$ cat src/rtl/pio_gpio_port_pkg.sv
// Shared sizing constants and small helpers for the PIO pad-side GPIO stage.
package pio_gpio_port_pkg;

  localparam int PIO_NUM_SM    = 4;
  localparam int PIO_PIN_COUNT = 32;
  localparam int PIO_WORD_W    = 32;

  typedef logic [PIO_WORD_W-1:0] pio_word_t;

  // Bits an SM claims this cycle: its mask, gated by its valid strobe.
  function automatic pio_word_t claim_bits(input logic valid, input pio_word_t mask);
    return valid ? mask : '0;
  endfunction

endpackage

$ cat src/rtl/pio_gpio_sync.sv
// Two-flop input synchronizer with per-bit bypass of the second flop.
// Both stages always clock, so changing the bypass select exposes at most one stale sample.
module pio_gpio_sync
  import pio_gpio_port_pkg::*;
(
  input  logic      clk,
  input  logic      reset,
  input  pio_word_t pad_in,
  input  pio_word_t bypass,
  output pio_word_t gpio
);

  pio_word_t sync_p1;
  pio_word_t sync_p2;

  // Stage 1 samples the raw pads, stage 2 re-samples stage 1.
  always_ff @(posedge clk) begin
    if (reset) begin
      sync_p1 <= '0;
      sync_p2 <= '0;
    end else begin
      sync_p1 <= pad_in;
      sync_p2 <= sync_p1;
    end
  end

  // bypass is a static per-pin configuration select between the two flop outputs.
  assign gpio = (sync_p1 & bypass) | (sync_p2 & ~bypass);

endmodule

$ cat src/rtl/pio_gpio_port.sv
// Pad-side merge of all SM pin/pindir writes plus the CPU force path into
// registered OUT/OE state, with sticky per-pin SM collision flags and input sync.
module pio_gpio_port
  import pio_gpio_port_pkg::*;
#(
  parameter int NUM_SM    = PIO_NUM_SM,
  parameter int PIN_COUNT = PIO_PIN_COUNT
) (
  input  logic                         clk,
  input  logic                         reset,
  input  logic [NUM_SM-1:0]            in_smWriteValid,
  input  logic [NUM_SM*PIO_WORD_W-1:0] in_pinsWriteData,
  input  logic [NUM_SM*PIO_WORD_W-1:0] in_pinsWriteMask,
  input  logic [NUM_SM*PIO_WORD_W-1:0] in_pinDirsWriteData,
  input  logic [NUM_SM*PIO_WORD_W-1:0] in_pinDirsWriteMask,
  input  logic                         in_cpuWriteValid,
  input  logic [PIN_COUNT-1:0]         in_cpuPins,
  input  logic [PIN_COUNT-1:0]         in_cpuDirs,
  input  logic [PIN_COUNT-1:0]         in_syncBypass,
  input  logic [PIN_COUNT-1:0]         in_conflictClear,
  input  logic [PIN_COUNT-1:0]         in_padIn,
  output logic [PIN_COUNT-1:0]         out_padOut,
  output logic [PIN_COUNT-1:0]         out_padOe,
  output logic [PIN_COUNT-1:0]         out_GPIO,
  output logic [PIN_COUNT-1:0]         out_conflict
);

  pio_word_t pins_nxt_p0;
  pio_word_t dirs_nxt_p0;
  pio_word_t pins_seen_p0;
  pio_word_t dirs_seen_p0;
  pio_word_t pins_multi_p0;
  pio_word_t dirs_multi_p0;
  pio_word_t pin_claim;
  pio_word_t dir_claim;

  // Merge: CPU value (or hold) first, then SMs in ascending order so the highest index wins.
  always_comb begin
    pins_nxt_p0   = in_cpuWriteValid ? in_cpuPins : out_padOut;
    dirs_nxt_p0   = in_cpuWriteValid ? in_cpuDirs : out_padOe;
    pins_seen_p0  = '0;
    dirs_seen_p0  = '0;
    pins_multi_p0 = '0;
    dirs_multi_p0 = '0;
    pin_claim     = '0;
    dir_claim     = '0;
    for (int i = 0; i < NUM_SM; i++) begin
      pin_claim     = claim_bits(in_smWriteValid[i], in_pinsWriteMask[PIO_WORD_W*i +: PIO_WORD_W]);
      dir_claim     = claim_bits(in_smWriteValid[i], in_pinDirsWriteMask[PIO_WORD_W*i +: PIO_WORD_W]);
      pins_nxt_p0   = (pins_nxt_p0 & ~pin_claim)
                    | (in_pinsWriteData[PIO_WORD_W*i +: PIO_WORD_W] & pin_claim);
      dirs_nxt_p0   = (dirs_nxt_p0 & ~dir_claim)
                    | (in_pinDirsWriteData[PIO_WORD_W*i +: PIO_WORD_W] & dir_claim);
      // A bit already claimed by a lower SM and claimed again is a collision.
      pins_multi_p0 = pins_multi_p0 | (pins_seen_p0 & pin_claim);
      dirs_multi_p0 = dirs_multi_p0 | (dirs_seen_p0 & dir_claim);
      pins_seen_p0  = pins_seen_p0 | pin_claim;
      dirs_seen_p0  = dirs_seen_p0 | dir_claim;
    end
  end

  // ---- stage p0 -> p1: registered pad state and sticky collisions (set beats clear) ----
  always_ff @(posedge clk) begin
    if (reset) begin
      out_padOut   <= '0;
      out_padOe    <= '0;
      out_conflict <= '0;
    end else begin
      out_padOut   <= pins_nxt_p0;
      out_padOe    <= dirs_nxt_p0;
      out_conflict <= (out_conflict & ~in_conflictClear) | pins_multi_p0 | dirs_multi_p0;
    end
  end

  pio_gpio_sync u_sync (
    .clk    (clk),
    .reset  (reset),
    .pad_in (in_padIn),
    .bypass (in_syncBypass),
    .gpio   (out_GPIO)
  );

endmodule

$ cat config.mk
export PLATFORM = asap7
export DESIGN_NAME = pio_gpio_port
export DESIGN_NICKNAME = d
export VERILOG_FILES = /design/src/rtl/pio_gpio_port_pkg.sv /design/src/rtl/pio_gpio_sync.sv /design/src/rtl/pio_gpio_port.sv
export SDC_FILE = /design/constraint.sdc
export NUM_CORES = 1
export LEC_CHECK = 0
export BUFFER_PORTS_ARGS = -buffer_cell BUFx2_ASAP7_75t_R
export CORE_AREA = 1 1 26.9 27.1
export CORNER = TC
export CTS_CLUSTER_DIAMETER = 8
export DETAILED_ROUTE_END_ITERATION = 16
export DIE_AREA = 0 0 27.9 28.1
export HOLD_SLACK_MARGIN = 15.0
export PLACE_DENSITY = 0.51
export SLEW_MARGIN = 30
export SYNTH_ARGS = -nofsm -noshare
export SYNTH_HDL_FRONTEND = slang
export SYNTH_SLANG_ARGS = --single-unit
$ cat constraint.sdc
# times in ps, capacitances in fF
create_clock -name clk -period 300 [get_ports clk]
set_input_delay 90 -clock clk [delete_from_list [all_inputs] [get_ports clk]]
set_output_delay 90 -clock clk [all_outputs]
set_load 2 [all_outputs]
# == Word level (Yosys, flattened, before mapping) ==
# Cells that the tools add are included.
# totals
romBits,0
input_bits,679
n_memories,0
ramBits,0
ff_bits,160
out_inout_bits,128
latch_bits,0
# op_classes
n_mux,10
n_reduce_logical,0
eq_ne,0
n_mul,0
add_sub_neg,0
n_lt_le_gt_ge,0
bitwise_logic,54
n_shift,0
div,0
# op_table
cell,count
32-bit AND,25
32-bit bitwise OR,19
32-bit two-way mux,10
32-bit inverter,10

# == Longest topological paths before layout ==
# Gate-level depths: netlist of the first run.
# depth
ltp_word,10
ltp_mapped,7
mapped_depth_nobuf,4

# == Cells and area by module ==
# A second synthesis of the first run with hierarchy kept.
# unflattened
cells_unflattened,1610
area_unflattened_um2,190.779
# modules_own_cells
module,instances,area_per_inst_um2,cells_per_inst
pio_gpio_port,1,155.671,1378
pio_gpio_sync,1,35.109,232

# == Least setup slack after synthesis of the first run ==
# OpenSTA, ideal clock, no wires.
# synth_timing
path_type,input-to-reg
startpoint,input port in_smWriteValid[0]
endpoint,register out_padOe[1]
n_path_buf,2
arrival_time_ps,239.9
setup_ps,17.5
path_slack_ps,42.6
stages,6
path_cell_list,BUFx6f > BUFx2 > AOI22x1 > OA211x2 > AOI211x1 > OA21x2
# synth_via
elab_chain_cells,10
word_cells_on_any_way,11
# synth_rtl
item,line_no,rtl
start: declaration,pio_gpio_port.sv:11,"input logic [NUM_SM-1:0] in_smWriteValid,"
32-bit two-way mux (*),pio_gpio_port_pkg.sv:12,return valid ? mask : '0;
32-bit inverter,pio_gpio_port.sv:52,dirs_nxt_p0 = (dirs_nxt_p0 & ~dir_claim)
32-bit AND,pio_gpio_port.sv:52,
32-bit bitwise OR (*),pio_gpio_port.sv:53,| (in_pinDirsWriteData[PIO_WORD_W*i +: PIO_WORD_W] & dir_claim);
32-bit AND (*),pio_gpio_port.sv:52,
32-bit bitwise OR (*),pio_gpio_port.sv:53,
32-bit AND (*),pio_gpio_port.sv:52,
32-bit bitwise OR (*),pio_gpio_port.sv:53,
32-bit AND (*),pio_gpio_port.sv:52,
32-bit bitwise OR (*),pio_gpio_port.sv:53,
end signal: assignment,pio_gpio_port.sv:70,out_padOe <= dirs_nxt_p0;
end: declaration,pio_gpio_port.sv:23,"output logic [PIN_COUNT-1:0] out_padOe,"
# Mark *: on every way between the ends. The rest lies on a longest branch, timed or not.
# A chain may end at the register's enable or synchronous reset.

# == Final worst setup path of the first run ==
# layout_timing
startpoint,register u_sync.sync_p1[3]
endpoint,output port out_GPIO[3]
# layout_via
elab_chain_cells,2
# layout_rtl
item,line_no,rtl
start: declaration,pio_gpio_sync.sv:13,pio_word_t sync_p1;
start signal: assignment,pio_gpio_sync.sv:22,sync_p1 <= pad_in;
32-bit AND,pio_gpio_sync.sv:28,assign gpio = (sync_p1 & bypass) | (sync_p2 & ~bypass);
32-bit bitwise OR,pio_gpio_sync.sv:28,
end: declaration,pio_gpio_port.sv:24,"output logic [PIN_COUNT-1:0] out_GPIO,"
# Every way passes these cells.

==> results.yml, run 1 <==
drt:
  ant_nets: 0
  avgRoutedWirePerCell_um: 3.155
  drt-total-wl_mm: 8.504
  num_vias: 20216
  drcViolationCount: 0
  m2Wirelength_mm: 3.001
  first_iter_violations: 455
  post_drt_via_cell_ratio: 7.501
  dr.pass1.iters: 4
  wl_m3_mm: 3.531
  m4_length_mm: 1.274
sta:
  rsz0062_at_grt: "false"
  min_period_ps: 290.2
  fin_skew_ps: 7.210
  fmax_ghz: 3.446
  slew_violations: 0
  finalHoldViolations: 0
  finalSetupViolations: 0
  relSlewSlack: 0.5597
  setup_ws_ps: 9.799
  tightest_slew_ps: 140.9
  post-route-period-util: 0.9673
power:
  power-per-cell-area_mw_per_mm2: 8580
  ir_drop_uv: 5664
  total_leakage_power_nw: 212.3
  power_mw: 2.253
synth:
  synth_compound_area_frac: 0.3404
  avgSynthCellArea_um2: 0.1149
  synth-xor-area-share: 0
  syn-num-nets: 2310
  synth-adder-area-share: 0.03501
  netlist_instances: 1631
  yosysSeqAreaShare: 0.2489
  ys_warn_count: 1
  yosysUniqueCellTypes: 35
  yosys_register_bits: 160
  synth_comb_area_leader: "compound AO/OA/AOI/OAI gates"
  synth-simple-area-share: 0.2867
  netlist_area_um2: 187.4
placed_design:
  gp_congestion: 0.6379
  dp_cells: 2632
  pre_cts_ws_ps: -5.517
  portBuffers: 806
  hpwlAfterDp_mm: 7.060
setup_path:
  r2r-start: "out_padOe[21]$_SDFF_PP0_"
  reg2reg_slack_ps: 121
  startpoint_type: "register"
  crit_path_start: "u_sync.sync_p1[3]$_SDFF_PP0_"
  path_cells: "NAND2x1 > OA21x2 > BUFx2"
  slowest_stage: "DFFHQNx1"
  worstPathMaxFanout: 2
  max_stage_delay_ps: 55
  crit_family: "flip-flops"
  worstSetupPathType: "register to output port"
  crit_buf_inv: 1
  crit_arrival_ps: 200
  required_ps: 210
  end_kind: "output port"
final_layout:
  nNetsFinal: 3120
  antennaDiodeCount: 0
  finish.utilization: 0.3917
  drive_above_1_share: 0.5204
  area_delta_synth_final_pct: 40.14
  final_cells: 2695
clock_network:
  postCtsHoldBufs: 0
  numClockSinks: 160
  cts_made_buffers: 17
  cts_root_buf: "BUFx8"
  clkTransAtPathRegs_ps: 16
  cts_tree: "built"
  insertion_delay_ps: 86
  h-tree-depth: 4
  cts_buffer_depth: 2
global_route:
  grt.total_usage: 0.1251
  grt_max_degree: 50
  grt_pass1_vias: 18786
  grt_pass1_wl_mm: 11.73
  overflow: 0
hold_path:
  min-delay-path-class: "input pin to register"
  worstHoldStart: "in_padIn[7]"
flow_run:
  maxCapViolCount: 0
floorplan:
  die_width_um: 27.90
  io_pins: 807
  core_region_area_um2: 670.4
  fp.dieH_um: 28.10
  dieArea_um2: 784.0
  start_util: 0.2795
  num_rows: 96
outcome:
  status: "finished clean"
## report_power, final
group / switching (mW) / internal (mW) / total [mW]
clock network: 0.351 / 0.415 / 0.766
logic: 0.359 / 0.410 / 0.769
registers: 0.0298 / 0.689 / 0.719
total: 0.740 / 1.51 / 2.25
## layout make-up
class / instances / area (um^2)
fill: 3569 / 407.8
multi-input combinational: 1184 / 124.1
timing repair buffer: 895 / 68.93
sequential: 160 / 46.66
inverter: 183 / 8.034
tap: 241 / 7.028
clock buffer: 18 / 5.380
clock inverter: 14 / 2.522
## final timing paths
check                                  end  cells after the start
max reg2reg       out_padOe[21]$_SDFF_PP0_                      4
max                            out_GPIO[3]                      3
min           u_sync.sync_p1[7]$_SDFF_PP0_                      2
min reg2reg  u_sync.sync_p2[25]$_SDFF_PP0_                      1
## layout by cell type (no fill, tap or decap), types with 2 or more instances in the layout
master,count
BUFx2,798
BUFx4,3
BUFx6f,31
NAND2x1,282
AOI211x1,8
OA221x2,2
AND2x2,66
CKINVDCx5p33,3
AOI22x1,17
AO21x1,68
MAJx2,50
INVx3,3
DFFHQNx1,160
AO22x1,35
BUFx10,3
INVx8,5
OA22x2,27
INVx1,182
OR2x2,7
AOI21x1,31
OA211x2,83
OR3x1,30
AO32x1,51
AO222x2,10
AND4x1,25
OA21x2,99
NOR2x1,111
AND3x1,86
AO221x1,85
BUFx3,59
OAI21x1,2
INVx6,2
BUFx16f,16
OA222x2,3
## logic make-up (layout without fill, tap and decap cells)
kind of cell	after synthesis	in the layout
adder cells (fa/ha/maj)	50	50
buffers and inverters	287	1110
AO/OA/AOI/OAI	525	525
flip-flops	160	160
AND/OR/NAND/NOR	609	609
## registers in the layout, summed over array words and instances, names as in the netlist
name	count
out_conflict	32
out_padOe	32
out_padOut	32
u_sync.sync_p1	32
u_sync.sync_p2	32
## worst reg2reg max path, stage delays in order (launching register included)
cell and delay [ps]:
DFFHQNx1 60, NOR2x1 16, AO221x1 32, OA211x2 36, OA211x2 32
## per-stage QoR
stage | TNS (ps) | hold WS [ps] | area, um^2
5_1_grt | 0 | 16.48 | 262.6
3_3_place_gp | -3.983 | 56.41 | 251.9
2_1_floorplan | 0 | 55.44 | 187.4
3_5_place_dp | -7.243 | 56.28 | 251.9
4_1_cts | -0.9624 | 15.87 | 262.2
6_report | 0 | 22.63 | 262.6
## routing by layer
| layer | vias to the layer above | share of wire | track usage |
|---|---|---|---|
| M1 | 7471 | - | - |
| M2 | 10469 | 0.35 | 0.2614 |
| M3 | 1794 | 0.42 | 0.2211 |
| M4 | 476 | 0.15 | 0.07554 |
| M5 | 6 | 0.082 | 0.06327 |
| M6 | 0 | 0 | 0 |
| M7 | - | 0 | 0 |
## synthesized netlist by cell type, drive strengths merged
cell	count	area share
AO22	36	0.025
NOR2	111	0.052
AOI211	8	0.0075
OA221	2	0.0025
OR4	1	0.00054
AOI21	31	0.019
AO222	10	0.0093
DFFHQN	160	0.25
INV	183	0.043
NOR3	1	0.00086
AO21	68	0.032
AOI22	17	0.013
OA222	3	0.0028
OAI22	1	0.00078
NAND2	282	0.13
OR2	7	0.0033
AND3	86	0.040
OA22	27	0.021
MAJ	50	0.035
OR3	30	0.014
OAI21	2	0.0012
AO221	85	0.066
BUF	104	0.046
AOI221	1	0.0011
OA211	83	0.052
AO32	51	0.032
AND4	25	0.014
AO31	1	0.0012
AND2	66	0.031
OA21	99	0.054
## what timing repair did
item                       in CTS  in global routing
pin swaps                       5                 14
setup endpoints to repair      28                 17
resized for setup               2                  2
setup buffers                  26                  5
Note: power is estimated with default switching activity, not from simulation.
==> run 2: changes to the inputs <==
--- a/config.mk
+++ b/config.mk
@@ -12,7 +12,7 @@
 export DETAILED_ROUTE_END_ITERATION = 16
 export DIE_AREA = 0 0 27.9 28.1
 export HOLD_SLACK_MARGIN = 15.0
-export PLACE_DENSITY = 0.51
+export PLACE_DENSITY_LB_ADDON = 0.2
 export SLEW_MARGIN = 30
 export SYNTH_ARGS = -nofsm -noshare
 export SYNTH_HDL_FRONTEND = slang
==> run 2 against run 1 <==
  * Worst hold slack worse by 0.23 ps
  * Fmax is 0.57% lower
  * Combinational power is 0.9% higher
==> results.yml, run 2 (synthesized netlist as in run 1, its figures left out) <==
placed_design:
  placed_cell_area_um2: 253.2
  hpwlAfterDp_mm: 6.840
  gp_congestion: 0.6218
  portBuffers: 806
drt:
  first_iter_violations: 568
  m4_length_mm: 1.259
  ant_nets: 0
  m2Wirelength_mm: 2.879
  avgRoutedWirePerCell_um: 3.038
  drcViolationCount: 0
  post_drt_via_cell_ratio: 7.513
  drt-total-wl_mm: 8.199
  wl_m3_mm: 3.379
  num_vias: 20277
  dr.pass1.iters: 4
sta:
  rsz0062_at_grt: "true"
  relSlewSlack: 0.3315
  slew_violations: 0
  holdWs_ps: 22.40
  finalSetupTns_ps: 0
  min_period_ps: 291.9
  finalHoldViolations: 0
  finalSetupViolations: 0
  fmax_ghz: 3.426
  tightest_slew_ps: 213.9
  fin_skew_ps: 7.313
  post-route-period-util: 0.9729
outcome:
  status: "finished clean"
clock_network:
  cts_made_buffers: 17
  clkTransAtPathRegs_ps: 17
  h-tree-depth: 4
  cts_tree: "built"
  cts_buffer_depth: 2
  numClockSinks: 160
  cts_root_buf: "BUFx8"
  insertion_delay_ps: 86
setup_path:
  path_cells: "NAND2x1 > OA21x2 > BUFx6f"
  reg2reg_slack_ps: 120
  reg2regPathDepth: 4
  crit_buf_inv: 1
  worstPathMaxFanout: 2
  slowest_stage: "DFFHQNx1"
  r2r-start: "out_padOut[2]$_SDFF_PP0_"
  worstSetupPathType: "register to output port"
  startpoint_type: "register"
  max_stage_delay_ps: 59
  crit_family: "flip-flops"
  required_ps: 210
  crit_arrival_ps: 202
  end_kind: "output port"
  r2r-end: "out_padOut[2]$_SDFF_PP0_"
hold_path:
  hold_depth: 2
  worstHoldStart: "in_padIn[29]"
  min-delay-path-class: "input pin to register"
  hold_end: "u_sync.sync_p1[29]$_SDFF_PP0_"
final_layout:
  final_cell_mix: "BUFx2, NAND2x1, INVx1, DFFHQNx1, NOR2x1"
  antennaDiodeCount: 0
  regArea_um2: 46.66
  multi_input_area_um2: 124.1
  area_delta_synth_final_pct: 42.09
  final_common_cell: "BUFx2"
  drive_above_1_share: 0.5212
  final_cell_area_um2: 266.3
  nNetsFinal: 3124
  fill_cells: 3549
power:
  total_leakage_power_nw: 215.5
  power-per-cell-area_mw_per_mm2: 8666
  ir_drop_uv: 5091
  power_mw: 2.308
floorplan:
  fp.dieH_um: 28.10
  core_region_area_um2: 670.4
  die_width_um: 27.90
  start_util: 0.2795
  num_rows: 96
  io_pins: 807
  dieArea_um2: 784.0
global_route:
  grt.total_usage: 0.1216
  grt_pass1_vias: 19387
  grt_pass1_wl_mm: 11.54
  grt_max_degree: 68
  overflow: 0
flow_run:
  maxCapViolCount: 0
## run 2: repair_timing
item	in CTS	in global routing
setup buffers	26	4
resized for setup	1	10
endpoints found under the setup margin	27	22
pin swaps	12	14
hold buffers	1	0
hold endpoints to repair	1	0
## run 2: how the worst max path moves through the flow
stage	start	end	depth (start not counted)
after detailed placement	in_smWriteValid[0]	out_padOe[21]$_SDFF_PP0_	6
after global placement	in_smWriteValid[0]	out_conflict[21]$_SDFF_PP0_	7
after global routing	u_sync.sync_p1[31]$_SDFF_PP0_	out_GPIO[31]	3
after floorplan	in_smWriteValid[0]	out_padOe[1]$_SDFF_PP0_	6
after CTS	u_sync.sync_p1[31]$_SDFF_PP0_	out_GPIO[31]	3
final	u_sync.sync_p1[31]$_SDFF_PP0_	out_GPIO[31]	3
## run 2: layout make-up
cell class	count	area share
clock buffer	17	0.01993
clock inverter	15	0.01801
inverter	183	0.03017
multi-input combinational	1184	0.4660
sequential	160	0.1752
tap	241	0.02639
timing repair buffer	899	0.2643
## run 2: through the flow
step	setup slack, ps	utilization	cells
floorplan	42.61	-	1631
detailed placement	-8.381	0.3777	2636
global placement	-8.061	0.3777	2636
CTS	0.07695	0.3962	2695
finish	8.123	0.3972	2699
global route	-2.658	0.3972	2699
## run 2: per-layer routing
layer,share of wire,track usage,vias up
M1,-,-,7479
M2,0.35,0.2540,10483
M3,0.41,0.2145,1826
M4,0.15,0.07490,483
M5,0.083,0.06109,6
M6,0,0,0
M7,0,0,-
## run 2: power breakdown
part | switching, mW | internal (mW) | leakage [nW] | total [mW]
clock | 0.384 | 0.430 | 11.6 | 0.814
sequential | 0.0299 | 0.688 | 36.3 | 0.718
combinational | 0.360 | 0.416 | 168 | 0.776
==> run 3: changes to the inputs <==
==> constraint.sdc (replaced) <==
# times in ps, capacitances in fF
create_clock -name clk -period 369 [get_ports clk]
set_input_delay 110.7 -clock clk [delete_from_list [all_inputs] [get_ports clk]]
set_output_delay 110.7 -clock clk [all_outputs]
set_load 2 [all_outputs]
==> run 3 against run 2 <==
  * Global-route usage down 0.13 points
  * Clock skew is 0.23 ps lower
  * Clock-buffer cell count rose by 1
  * Sequential share of layout area up 0.49 points
  * Die area unchanged
  * Combinational power down 21%
  * Critical endpoint is now out_GPIO[24]
  * Sequential power is 19% lower
  * Design area shrank 2.7%
  * Worst hold slack gained 21 ps
  * Wire length decreased by 0.24%
  * Register-to-register slack gained 70 ps
==> results.yml, run 3 (synthesized netlist as in run 1, its figures left out) <==
sta:
  rsz0062_at_grt: "false"
  fmax_ghz: 3.147
  post-route-period-util: 0.8613
  finalSetupViolations: 0
  relSlewSlack: 0.6414
  tightest_slew_ps: 114.8
  finalHoldViolations: 0
  setup_ws_ps: 51.19
  min_period_ps: 317.8
  finalSetupTns_ps: 0
  slew_violations: 0
  holdWs_ps: 43.48
  fin_skew_ps: 7.082
clock_network:
  cts_setup_buffers: 0
  cts_buffer_depth: 2
  cts_tree: "built"
  clkTransAtPathRegs_ps: 15
  postCtsHoldBufs: 0
  insertion_delay_ps: 82
  cts_root_buf: "BUFx8"
  numClockSinks: 160
  cts_made_buffers: 17
  h-tree-depth: 4
  ctsResizeCount: 0
drt:
  post_drt_via_cell_ratio: 7.521
  avgRoutedWirePerCell_um: 3.090
  ant_nets: 0
  drt-total-wl_mm: 8.179
  dr.pass1.iters: 4
  drcViolationCount: 0
  first_iter_violations: 503
  num_vias: 19908
final_layout:
  final_common_cell: "BUFx2"
  drive_above_1_share: 0.5108
  finish.utilization: 0.3863
  area_delta_synth_final_pct: 38.19
  fill_cells: 3561
  final_cell_mix: "BUFx2, NAND2x1, INVx1, DFFHQNx1, NOR2x1"
  antennaDiodeCount: 0
  nNetsFinal: 3072
global_route:
  grt.total_usage: 0.1204
  grt_pass1_wl_mm: 11.37
  grt_max_degree: 49
  overflow: 0
  grt_pass1_vias: 18796
setup_path:
  crit_family: "flip-flops"
  path_cells: "NAND2x1 > OA21x2 > BUFx2"
  worstPathMaxFanout: 2
  slowest_stage: "DFFHQNx1"
  worstSetupPathType: "register to output port"
  startpoint_type: "register"
  required_ps: 258
  crit_buf_inv: 1
  crit_arrival_ps: 207
  end_kind: "output port"
  max_stage_delay_ps: 58
floorplan:
  num_rows: 96
  core_region_area_um2: 670.4
  die_width_um: 27.90
  fp.dieH_um: 28.10
  io_pins: 807
  start_util: 0.2795
  dieArea_um2: 784.0
placed_design:
  gp_congestion: 0.6150
  hpwlAfterDp_mm: 6.798
  pre_cts_ws_ps: 33.29
  portBuffers: 806
hold_path:
  min-delay-path-class: "input pin to register"
flow_run:
  maxCapViolCount: 0
power:
  ir_drop_uv: 3951
  power_mw: 1.853
  power-per-cell-area_mw_per_mm2: 7157
  total_leakage_power_nw: 206.8
outcome:
  status: "finished clean"
==> run 3: cell types whose count changed in the layout (fill, tap and decap cells not counted), sizes merged <==
cell	previous run	this run
BUF	916	865
CKINVDC	13	6
INV	185	191
==> run 3: worst paths after layout <==
kind	startpoint	end	slack, ps	cells after the start
setup / recovery	u_sync.sync_p1[24]$_SDFF_PP0_	out_GPIO[24]	51	3
hold / removal	in_padIn[24]	u_sync.sync_p1[24]$_SDFF_PP0_	43	2
setup reg to reg	out_padOut[18]$_SDFF_PP0_	out_padOut[18]$_SDFF_PP0_	190	4
hold reg to reg	u_sync.sync_p1[4]$_SDFF_PP0_	u_sync.sync_p2[4]$_SDFF_PP0_	49	1
==> run 3: through the flow <==
step	cells	instance area, um^2
after global placement	2615	250.3
final	2647	259.0
after detailed placement	2615	250.3
after CTS	2647	259.0
after floorplan	1631	187.4
after global routing	2647	259.0
==> run 3: power breakdown <==
| part | internal (mW) | switching (mW) |
|---|---|---|
| sequential | 0.560 | 0.0251 |
| clock | 0.366 | 0.293 |
| combinational | 0.322 | 0.288 |
==> run 3: per-layer routing <==
metal	track usage	vias up	wire length [um]
M7	0.0004960	-	6
M6	0.00007980	6	0
M5	0.06799	8	747
M4	0.07396	509	1257
M3	0.2058	1777	3273
M2	0.2521	10233	2894
M1	-	7375	-
==> run 3: layout make-up <==
type	count	area, um^2	share of cell area
clock buffer	18	5.745	0.02218
clock inverter	14	2.989	0.01154
inverter	183	8.034	0.03102
multi-input combinational	1184	124.1	0.4791
sequential	160	46.66	0.1801
tap	241	7.028	0.02714
timing repair buffer	847	64.44	0.2488
==> run 3: worst register-to-register path, stage delays in order, from the launching register on <==
cell and delay [ps]:
DFFHQNx1 60, NOR2x1 16, AO221x1 32, OA211x2 35
OA211x2 31
